### src/rtl/pipe_hazard_pkg.sv
// Shared encodings for the ID-stage hazard / forwarding / mul-div scoreboard.
//   FWD_*   : operand source select driven onto fwda / fwdb
//   CAUSE_* : stall_cause encodings
//   md_lat_ok() : legality check for the mul/div latency parameter
package pipe_hazard_pkg;

  localparam int unsigned MD_CNT_W   = 8;
  localparam int unsigned MD_LAT_MIN = 1;
  localparam int unsigned MD_LAT_MAX = 255;

  localparam logic [1:0] FWD_RF   = 2'b00;
  localparam logic [1:0] FWD_EALU = 2'b01;
  localparam logic [1:0] FWD_MALU = 2'b10;
  localparam logic [1:0] FWD_MMEM = 2'b11;

  localparam logic [1:0] CAUSE_NONE = 2'b00;
  localparam logic [1:0] CAUSE_LU   = 2'b01;
  localparam logic [1:0] CAUSE_MD   = 2'b10;
  localparam logic [1:0] CAUSE_BOTH = 2'b11;

  function automatic bit md_lat_ok(input int unsigned lat);
    return (lat >= MD_LAT_MIN) && (lat <= MD_LAT_MAX);
  endfunction

endpackage

### src/rtl/pipe_hazard_scoreboard_md_cnt.sv
// Mul/div occupancy scoreboard: countdown loaded on an accepted issue.
// Ports:
//   clk, rst_n : clock, async active-low reset
//   issue      : mul/div issue accepted this cycle
//   md_busy    : unit occupied (countdown nonzero)
//   md_done    : one-cycle pulse the cycle after the countdown leaves 1
module md_scoreboard_cnt
  import pipe_hazard_pkg::*;
#(
  parameter int unsigned MD_LAT = 4
) (
  input  logic clk,
  input  logic rst_n,
  input  logic issue,
  output logic md_busy,
  output logic md_done
);

  logic [MD_CNT_W-1:0] md_cnt_q, md_cnt_d;
  logic                md_done_q, md_done_d;

  // Next countdown value and completion pulse.
  always_comb begin
    md_cnt_d  = md_cnt_q;
    md_done_d = 1'b0;
    if (issue) begin
      md_cnt_d = MD_CNT_W'(MD_LAT);
    end else if (md_cnt_q != '0) begin
      md_cnt_d = md_cnt_q - MD_CNT_W'(1);
    end
    // A fresh load in the final busy cycle suppresses the pulse.
    md_done_d = (md_cnt_q == MD_CNT_W'(1)) && !issue;
  end

  // State registers.
  always_ff @(posedge clk or negedge rst_n) begin
    if (!rst_n) begin
      md_cnt_q  <= '0;
      md_done_q <= 1'b0;
    end else begin
      md_cnt_q  <= md_cnt_d;
      md_done_q <= md_done_d;
    end
  end

  assign md_busy = (md_cnt_q != '0);
  assign md_done = md_done_q;

endmodule

### src/rtl/pipe_hazard_scoreboard.sv
// ID-stage hazard unit: operand forwarding from E/M, load-use stall,
// mul/div busy stall with countdown scoreboard, saturating stall counter.
// Ports:
//   clk, rst_n                : clock, async active-low reset
//   id_*                      : ID-stage instruction operands / mul-div usage
//   e_wr/e_load/e_rn          : E-stage destination info
//   m_wr/m_load/m_rn          : M-stage destination info
//   flush                     : ID instruction squashed this cycle
//   clr_stats                 : synchronous clear of stall_cnt
//   stall, stall_cause        : combinational stall request and its cause
//   fwda, fwdb                : combinational operand source selects
//   md_busy, md_done          : mul/div occupancy and completion pulse
//   stall_cnt                 : saturating count of stalled cycles
module pipe_hazard_scoreboard
  import pipe_hazard_pkg::*;
#(
  parameter int unsigned AW     = 5,
  parameter int unsigned MD_LAT = 4,
  parameter int unsigned SCW    = 16
) (
  input  logic           clk,
  input  logic           rst_n,
  input  logic           id_valid,
  input  logic [AW-1:0]  id_rs,
  input  logic [AW-1:0]  id_rt,
  input  logic           id_use_rs,
  input  logic           id_use_rt,
  input  logic           id_md_start,
  input  logic           id_hilo_rd,
  input  logic           e_wr,
  input  logic           e_load,
  input  logic [AW-1:0]  e_rn,
  input  logic           m_wr,
  input  logic           m_load,
  input  logic [AW-1:0]  m_rn,
  input  logic           flush,
  input  logic           clr_stats,
  output logic           stall,
  output logic [1:0]     stall_cause,
  output logic [1:0]     fwda,
  output logic [1:0]     fwdb,
  output logic           md_busy,
  output logic           md_done,
  output logic [SCW-1:0] stall_cnt
);

  if (!md_lat_ok(MD_LAT)) begin : g_bad_md_lat
    $error("pipe_hazard_scoreboard: MD_LAT must be in 1..255");
  end

  logic           e_hit_rs, e_hit_rt, m_hit_rs, m_hit_rt;
  logic           lu, mh;
  logic           md_issue;
  logic           md_busy_w;
  logic [SCW-1:0] stall_cnt_q, stall_cnt_d;

  // Register-number matches against live destinations; r0 never matches.
  assign e_hit_rs = e_wr && (e_rn != '0) && (e_rn == id_rs);
  assign e_hit_rt = e_wr && (e_rn != '0) && (e_rn == id_rt);
  assign m_hit_rs = m_wr && (m_rn != '0) && (m_rn == id_rs);
  assign m_hit_rt = m_wr && (m_rn != '0) && (m_rn == id_rt);

  // Forwarding select; an E-stage load has no data yet, so it falls through to M.
  always_comb begin
    fwda = FWD_RF;
    fwdb = FWD_RF;
    if (e_hit_rs && !e_load) begin
      fwda = FWD_EALU;
    end else if (m_hit_rs) begin
      fwda = m_load ? FWD_MMEM : FWD_MALU;
    end
    if (e_hit_rt && !e_load) begin
      fwdb = FWD_EALU;
    end else if (m_hit_rt) begin
      fwdb = m_load ? FWD_MMEM : FWD_MALU;
    end
  end

  // Hazard detection and stall request.
  always_comb begin
    lu          = id_valid && e_load &&
                  ((id_use_rs && e_hit_rs) || (id_use_rt && e_hit_rt));
    mh          = id_valid && (id_hilo_rd || id_md_start) && md_busy_w;
    stall       = (lu || mh) && !flush;
    stall_cause = flush ? CAUSE_NONE : {mh, lu};
    md_issue    = id_valid && id_md_start && !stall && !flush;
  end

  md_scoreboard_cnt #(
    .MD_LAT (MD_LAT)
  ) u_md_cnt (
    .clk     (clk),
    .rst_n   (rst_n),
    .issue   (md_issue),
    .md_busy (md_busy_w),
    .md_done (md_done)
  );

  assign md_busy = md_busy_w;

  // Saturating stall counter; clear wins over increment.
  always_comb begin
    stall_cnt_d = stall_cnt_q;
    if (clr_stats) begin
      stall_cnt_d = '0;
    end else if (stall && (stall_cnt_q != '1)) begin
      stall_cnt_d = stall_cnt_q + SCW'(1);
    end
  end

  always_ff @(posedge clk or negedge rst_n) begin
    if (!rst_n) begin
      stall_cnt_q <= '0;
    end else begin
      stall_cnt_q <= stall_cnt_d;
    end
  end

  assign stall_cnt = stall_cnt_q;

endmodule

### config.mk
export PLATFORM = asap7
export DESIGN_NAME = pipe_hazard_scoreboard
export DESIGN_NICKNAME = d
export VERILOG_FILES = /design/src/rtl/pipe_hazard_pkg.sv /design/src/rtl/pipe_hazard_scoreboard_md_cnt.sv /design/src/rtl/pipe_hazard_scoreboard.sv
export SDC_FILE = /design/constraint.sdc
export NUM_CORES = 1
export LEC_CHECK = 0
export ABC_CLOCK_PERIOD_IN_PS = 470
export BUFFER_PORTS_ARGS = -buffer_cell BUFx2_ASAP7_75t_R
export CAP_MARGIN = 20
export CORE_AREA = 2.5 2.5 12.3 9.6
export CORNER = TC
export DETAILED_ROUTE_END_ITERATION = 8
export DIE_AREA = 0 0 14.8 12.1
export PLACE_DENSITY = 0.69
export SLEW_MARGIN = 15
export SYNTH_ARGS = -nofsm -noshare
export SYNTH_HDL_FRONTEND = slang
export SYNTH_SLANG_ARGS = --single-unit
### constraint.sdc
# times in ps, capacitances in fF
create_clock -name clk -period 470 [get_ports clk]
set_input_delay 23.5 -clock clk [delete_from_list [all_inputs] [get_ports clk]]
set_output_delay 23.5 -clock clk [all_outputs]
set_load 1 [all_outputs]
==> flow_summary.json, run 1 <==
{
  "num_vias": 2401,
  "grt_pass1_wl_um": 1120,
  "synth_flop_cell": "DFFASRHQNx1",
  "p_int_uw": 102,
  "ctsHoldBuffers": 5,
  "hp-start": "id_valid",
  "slew_headroom": 0.703,
  "clock_latency_ps": 51,
  "grt_usage": 0.0481,
  "r2r-start": "stall_cnt[0]",
  "min_path_type": "in2reg",
  "die-area_um2": 179,
  "clock_power_share": 0.171,
  "critPathLaunch": "stall_cnt[0]",
  "syn_area_um2": 29.4,
  "coreArea_um2": 65.6,
  "cp.required_ps": 505,
  "cts_made_buffers": 3,
  "seqPwrFrac": 0.414,
  "io_pins": 58,
  "grt_start_max_net_pins": 19,
  "crit_fanout": 11,
  "r2r_slack_ps": 76,
  "utilization": 0.548,
  "drtPass1Iterations": 2,
  "drc": 0,
  "multi_input_area_um2": 17.9,
  "syn_avg_cell_area_um2": 0.134,
  "hpwl_um": 603,
  "synth_cell_type_count": 35,
  "hold_viol_final": 0,
  "cts_setup_buffers": 0,
  "die_x_um": 14.8,
  "worstSetupPathType": "reg2reg",
  "antenna_cells": 0,
  "drive_above_1_share": 0.414,
  "rsz0062_at_grt": "false",
  "ctsResizeCount": 0,
  "leakage_uw": 0.0267,
  "synth_cells": 219,
  "viasPerCell": 6.82,
  "die_h_um": 12.1,
  "critPathCaptureType": "flop",
  "start_util": 0.448,
  "period_minus_slack_ps": 394,
  "finalCritPeriodShare": 0.839,
  "timing.fmax_mhz": 2540,
  "critical_path.startpoint_type": "flop",
  "routed_wirelength_um": 724,
  "status": "complete, no violations",
  "irDropWorstVdd_v": 0.00150,
  "drv_cap": 0,
  "port_buffers": 57,
  "cts_root_buf": "BUFx2",
  "grt_pass1_vias": 2193,
  "finClkSkew_ps": 5.31,
  "place_congestion": 0.559,
  "detail_route.wl_per_cell_um": 2.06,
  "design_area_um2": 35.9,
  "synth-seq-cells": 25,
  "p_per_area_nw_per_um2": 4450,
  "drv_slew": 0,
  "p_sw_uw": 57.4,
  "clkSinkCount": 25,
  "worst_slew_pin_slew_ps": 95.1,
  "drt_iter0_drc": 70,
  "final-setup-viol-count": 0,
  "tns_ps": 0,
  "path_clk_slew_ps": 41,
  "cp.arrival_ps": 429,
  "cts.htree.levels": 1,
  "async_reset_ff_frac": 1.00,
  "finalPower_uw": 160,
  "final_nets": 336,
  "num_rows": 25,
  "antenna_left": 0,
  "num-fill-cells": 374,
  "cts_tree": "done",
  "synth_warnings": 1,
  "gr-total-overflow": 0,
  "regArea_um2": 9.48,
  "dpl_cell_area_um2": 35.3,
  "ys_seq_area_frac": 0.322,
  "cts_buffer_depth": 2,
  "areaGrowthSynthToFinish_pct": 22.2,
  "switching_share": 0.359,
  "combPwrFrac": 0.415
}
==> routing by layer <==
layer	track usage	wire, um	vias to the layer above
M3	0.0787	300	162
M4	0.0206	71	44
M1	-	-	910
M6	0	0	0
M2	0.107	275	1285
M7	0	0	-
M5	0.0321	76	0
==> critical path: stages, from the launching register on <==
cell	delay, ps
DFFASRHQNx1	85
OR5x1	83
OR4x1	80
AND2x2	38
OAI21x1	25
AO21x1	31
AND4x2	33
==> logic make-up after synthesis <==
family                 after synthesis  share of synthesized area
AO/OA/AOI/OAI                       42                      0.165
other                                1                    0.00149
flip-flops                          25                      0.322
AND/OR/NAND/NOR                     93                      0.308
buffers and inverters               33                     0.0674
XOR/XNOR                            25                      0.136
==> metrics by stage <==
step	hold WS [ps]	std cells	setup WS, ps
6_report	6.21	352	75.8
5_1_grt	2.89	352	64.3
4_1_cts	4.59	352	77.9
3_5_place_dp	45.1	343	82.9
3_3_place_gp	44.9	343	91.1
2_1_floorplan	2.34	243	149
==> sequential cells by signal, indices dropped and copies added, names as in the netlist <==
name and cells:
stall_cnt 16, u_md_cnt.md_done 1, u_md_cnt.md_cnt_q 8
==> power groups by stage <==
stage	sequential (uW)	clock, uW	combinational (uW)
6_report	66.2	27.3	66.3
5_1_grt	67.1	29.6	69.8
4_1_cts	66.2	27.9	66.5
3_5_place_dp	68.0	0	65.3
3_3_place_gp	67.5	0	65.0
2_1_floorplan	66.5	0	52.2
==> final timing paths <==
path | to | depth (start not counted)
max | stall_cnt[6] | 6
min | u_md_cnt.md_cnt_q[2] | 3
max reg2reg | stall_cnt[6] | 6
min reg2reg | u_md_cnt.md_cnt_q[7] | 1
max in group asynchronous | u_md_cnt.md_cnt_q[3] | 5
min in group asynchronous | u_md_cnt.md_cnt_q[2] | 4
==> layout make-up <==
type,instances,share of cell area
Tap cell,50,0.0406
Multi-Input combinational cell,160,0.498
Inverter,26,0.0329
Clock buffer,4,0.00812
Timing Repair Buffer,62,0.126
Tie cell,25,0.0304
Sequential cell,25,0.264
==> Yosys cell counts (all sizes together), types with 5 or more instances <==
cell type,count,area share
OR3,10,0.030
AND3,21,0.063
AND4,13,0.047
XNOR2,24,0.13
NOR2,12,0.036
DFFASRHQN,25,0.32
AND2,11,0.033
OR4,5,0.017
INV,26,0.040
BUF,7,0.027
NAND2,10,0.038
AO21,16,0.048
==> cell usage in the layout, fill, tap and decap left out, types with 3 or more instances in the layout <==
cell / instances
OAI21x1: 4
AND3x1: 20
AND4x1: 10
AO21x1: 15
OR2x2: 3
OR3x1: 10
DFFASRHQNx1: 25
OR5x1: 3
OA211x2: 4
AOI211x1: 4
OR4x1: 5
AOI21x1: 4
NOR2x1: 12
OA21x2: 4
AND2x2: 11
AND4x2: 3
NAND2x2: 4
TIEHIx1: 25
NAND2x1: 6
BUFx2: 66
INVx1: 24
XNOR2x2: 24
(Power assumes the default switching activity.)
==> run 2: changes to the inputs <==
- ABC_CLOCK_PERIOD_IN_PS: 470 -> 400
- clock period: 470 -> 400 ps (I/O delays scaled with it)
==> flow_summary.json, run 2 (same netlist as run 1, synthesis figures left out) <==
{
  "status": "complete, no violations",
  "grt_start_max_net_pins": 26,
  "drv_slew": 0,
  "drive_above_1_share": 0.416,
  "clock_latency_ps": 52,
  "drv_cap": 0,
  "clkSinkCount": 25,
  "antenna_left": 0,
  "grt_pass1_vias": 2223,
  "cpMaxStageDelayCell": "DFFASRHQNx1",
  "cts_root_buf": "BUFx2",
  "tns_ps": 0,
  "cp.required_ps": 434,
  "leakage_uw": 0.0269,
  "holdPathStages": 3,
  "finalCritPeriodShare": 0.887,
  "critPathLaunch": "stall_cnt[0]",
  "cts_setup_buffers": 0,
  "r2r_end": "stall_cnt[6]",
  "num_rows": 25,
  "crit_chain": "OR5x1 -> OR4x1 -> BUFx3 -> NAND2x2 -> AO21x1 -> AND4x2",
  "p_int_uw": 120,
  "grt_usage": 0.0477,
  "critical_path.startpoint_type": "flop",
  "slew_headroom": 0.666,
  "crit_fanout": 11,
  "start_util": 0.448,
  "detail_route.wl_per_cell_um": 2.01,
  "utilization": 0.549,
  "final_cells": 353,
  "drc": 0,
  "cts_buffer_depth": 2,
  "r2r_cells": 6,
  "hold-path-endpoint": "stall_cnt[15]",
  "viasPerCell": 6.58,
  "coreArea_um2": 65.6,
  "irDropWorstVdd_v": 0.00173,
  "gr-total-overflow": 0,
  "p_sw_uw": 67.9,
  "antenna_cells": 0,
  "cts_made_buffers": 3,
  "r2r-start": "stall_cnt[0]",
  "switching_share": 0.361,
  "num-fill-cells": 366,
  "port_buffers": 57,
  "grt_pass1_wl_um": 1100,
  "r2r_slack_ps": 45,
  "critPathMaxStageDelay_ps": 84,
  "rsz0062_at_grt": "false",
  "cts.htree.levels": 1,
  "hpwl_um": 596,
  "critPathCaptureType": "flop",
  "placedCellCount": 344,
  "period_minus_slack_ps": 355,
  "clock_power_share": 0.172,
  "num_vias": 2323,
  "regArea_um2": 9.48,
  "hp-start": "clr_stats",
  "die_x_um": 14.8,
  "final-setup-viol-count": 0,
  "pre_cts_ws_ps": 50.9,
  "multi_input_area_um2": 17.9,
  "cp.arrival_ps": 389,
  "drt_iter0_drc": 30,
  "combPwrFrac": 0.413,
  "final_nets": 337,
  "die-area_um2": 179,
  "timing.fmax_mhz": 2820,
  "path_clk_slew_ps": 42,
  "routed_wirelength_um": 711,
  "worstSetupPathType": "reg2reg",
  "drtPass1Iterations": 4,
  "seqPwrFrac": 0.414,
  "largest_register_ffs": 16,
  "p_per_area_nw_per_um2": 5230,
  "worst_slew_pin_slew_ps": 107,
  "ctsResizeCount": 0,
  "cts_tree": "done",
  "final_cell_mix": "66 x BUFx2, 25 x DFFASRHQNx1, 25 x TIEHIx1, 24 x INVx1, 24 x XNOR2x2",
  "fin_ws_ps": 45.2,
  "hold_viol_final": 0,
  "ctsHoldBuffers": 5,
  "min_path_type": "in2reg",
  "io_pins": 58,
  "finClkSkew_ps": 5.93,
  "die_h_um": 12.1,
  "final_common_cell": "BUFx2",
  "place_congestion": 0.564,
  "areaGrowthSynthToFinish_pct": 22.5
}
## run 2: changes by cell type in the layout (fill, tap and decap cells not counted), sizes merged
cell	change
BUF	+1
## run 2: worst max-delay path by stage
stage                     depth (start not counted)  slack [ps]      endpoint
after CTS                                         6          46  stall_cnt[6]
after global placement                            6          57  stall_cnt[3]
after floorplan                                   8          79  stall_cnt[6]
final                                             6          45  stall_cnt[6]
after detailed placement                          6          51  stall_cnt[3]
after global routing                              6          35  stall_cnt[6]
## run 2: final cells by class
| type | count | area share |
|---|---|---|
| repair buffers | 63 | 0.128 |
| multi-input cells | 160 | 0.497 |
| inverters | 26 | 0.0328 |
| well taps | 50 | 0.0405 |
| clock buffers | 4 | 0.00810 |
| tie cells | 25 | 0.0304 |
| flip-flops and latches | 25 | 0.263 |
## run 2: power groups by stage
stage	Combinational, uW	Clock (uW)	Sequential (uW)
floorplan	61.4	0	78.1
global placement	76.2	0	79.4
detailed placement	76.3	0	80.0
CTS	77.7	33.7	77.9
global route	81.5	35.4	79.3
finish	77.8	32.4	78.0
## run 2: per-stage QoR
step                hold WS, ps  total power (uW)  instance area [um^2]
floorplan                 -1.16               139                  30.5
global placement           41.8               156                  35.4
detailed placement         42.1               156                  35.4
CTS                        3.77               189                  36.0
global route               3.22               196                  36.0
finish                     5.46               188                  36.0
## run 2: metal layers
layer / global-route usage / up-vias / routed length (um)
M7: 0 / - / 0
M6: 0 / 0 / 0
M5: 0.0250 / 0 / 54
M4: 0.0215 / 43 / 83
M3: 0.0841 / 150 / 318
M2: 0.104 / 1218 / 255
M1: - / 912 / -
## run 2: worst max-delay path, delay by kind of cell, from the launching register on
kind            cells  cell delay [ps]
compound gates      1               24
buf+inv             1               30
flops               1               84
simple gates        4              197
==> run 3: changes to the inputs <==
- BUFFER_PORTS_ARGS: -buffer_cell BUFx2_ASAP7_75t_R -> -buffer_cell BUFx3_ASAP7_75t_R
- GPL_TIMING_DRIVEN: default -> 0
==> flow_summary.json, run 3 (same netlist as run 1, synthesis figures left out) <==
{
  "detail_route.wl_per_cell_um": 1.99,
  "endpoint": "stall_cnt[3]",
  "port_buffers": 56,
  "r2r_end": "stall_cnt[3]",
  "drive_above_1_share": 0.425,
  "crit_chain": "OR5x1 -> BUFx6f -> OR4x1 -> BUFx6f -> NAND2x2 -> BUFx6f -> AND3x1 -> AO32x2",
  "hpwl_um": 596,
  "drv_cap": 0,
  "rsz0062_at_grt": "false",
  "status": "complete, no violations",
  "r2r_cells": 8,
  "largest_register_ffs": 16,
  "cpMostUsedCell": "BUFx6f",
  "cp_top_family": "simple AND/OR/NAND/NOR gates",
  "r2r_slack_ps": 57,
  "coreArea_um2": 65.6,
  "p_sw_uw": 67.6,
  "cts.htree.levels": 1,
  "final_nets": 342,
  "period_minus_slack_ps": 343,
  "finalCritPeriodShare": 0.856,
  "die_h_um": 12.1,
  "critPathMaxStageDelay_ps": 86,
  "io_pins": 58,
  "clock_power_share": 0.205,
  "crit_buf_inv": 3,
  "die_x_um": 14.8,
  "drtPass1Iterations": 2,
  "critPathCaptureType": "flop",
  "grt_pass1_vias": 2211,
  "start_util": 0.448,
  "tns_ps": 0,
  "path_clk_slew_ps": 46,
  "r2r-start": "stall_cnt[0]",
  "grt_usage": 0.0474,
  "final_common_cell": "BUFx3",
  "place_congestion": 0.544,
  "final-setup-viol-count": 0,
  "clkSinkCount": 25,
  "seqPwrFrac": 0.391,
  "cts_tree": "done",
  "worst_slew_pin_slew_ps": 110,
  "die-area_um2": 179,
  "num_rows": 25,
  "drt_iter0_drc": 41,
  "critical_path.startpoint_type": "flop",
  "finClkSkew_ps": 7.22,
  "cts_made_buffers": 3,
  "cp.required_ps": 437,
  "leakage_uw": 0.0313,
  "worstSetupPathType": "reg2reg",
  "cts_buffer_depth": 2,
  "timing.fmax_mhz": 2920,
  "gr-total-overflow": 0,
  "drv_slew": 0,
  "cts_root_buf": "BUFx2",
  "p_per_area_nw_per_um2": 5300,
  "clock_latency_ps": 53,
  "whs_ps": 2.90,
  "viasPerCell": 6.62,
  "critPathLaunch": "stall_cnt[0]",
  "switching_share": 0.339,
  "drc": 0,
  "grt_start_max_net_pins": 26,
  "num-fill-cells": 382,
  "areaGrowthSynthToFinish_pct": 27.9,
  "grt_pass1_wl_um": 1100,
  "path_depth": 8,
  "crit_fanout": 10,
  "final_cell_mix": "56 x BUFx3, 25 x DFFASRHQNx1, 25 x TIEHIx1, 24 x INVx1, 24 x XNOR2x2",
  "cpMaxStageDelayCell": "DFFASRHQNx1",
  "cp.arrival_ps": 380,
  "antenna_cells": 0,
  "antenna_left": 0,
  "num_vias": 2370,
  "p_int_uw": 132,
  "hold_viol_final": 0,
  "min_path_type": "in2reg",
  "slew_headroom": 0.655,
  "combPwrFrac": 0.404,
  "irDropWorstVdd_v": 0.00206,
  "routed_wirelength_um": 714
}
## run 3: final cells by class
| class | count | area (um^2) | area share |
|---|---|---|---|
| clock buffers | 4 | 0.423 | 0.0112 |
| flip-flops and latches | 25 | 9.48 | 0.252 |
| inverters | 26 | 1.18 | 0.0314 |
| tie cells | 25 | 1.09 | 0.0291 |
| repair buffers | 61 | 5.26 | 0.140 |
| well taps | 50 | 1.46 | 0.0388 |
| plain buffers | 7 | 0.802 | 0.0213 |
| multi-input cells | 160 | 17.9 | 0.476 |
## run 3: what timing repair did
item                                   4_1_cts  5_1_grt
hold buffers                                 5        0
endpoints found under the hold margin       30        0
setup buffers                                0        0
gates resized for setup                      0        0
## run 3: worst register-to-register path: cells and delay by family, from the launching register on
kind            cells  stage delay (ps)
simple gates        4              141
flops               1               86
compound gates      1               29
buf+inv             3               74
## run 3: how the worst min path moves through the flow
stage | from | endpoint | cells past startpoint
CTS | clr_stats | stall_cnt[15] | 3
floorplan | rst_n | stall_cnt[0] | 0
global placement | rst_n | stall_cnt[14] | 1
global route | clr_stats | stall_cnt[15] | 3
detailed placement | rst_n | stall_cnt[15] | 1
finish | clr_stats | stall_cnt[15] | 3
## run 3: metrics by stage
stage	setup WS (ps)	area [um^2]	util	power (uW)	instances
4_1_cts	59.1	37.6	0.573	201	358
3_3_place_gp	62.2	36.8	0.561	159	349
2_1_floorplan	79.0	30.5	-	139	243
6_report	57.5	37.6	0.573	199	358
5_1_grt	51.5	37.6	0.573	208	358
3_5_place_dp	62.5	36.8	0.561	160	349
## run 3: power by group through the flow
stage,sequential [uW],combinational (uW),clock [uW]
6_report,78.0,80.4,40.8
3_5_place_dp,80.0,79.6,0
4_1_cts,78.1,80.9,41.6
2_1_floorplan,78.1,61.4,0
3_3_place_gp,79.6,79.3,0
5_1_grt,78.9,84.5,44.2
## run 3: per-layer routing
layer,vias to the layer above,routed length (um),GRT usage
M1,922,-,-
M3,135,309,0.0813
M2,1271,270,0.104
M4,42,73,0.0217
M5,0,61,0.0265
M7,-,0,0
M6,0,0,0
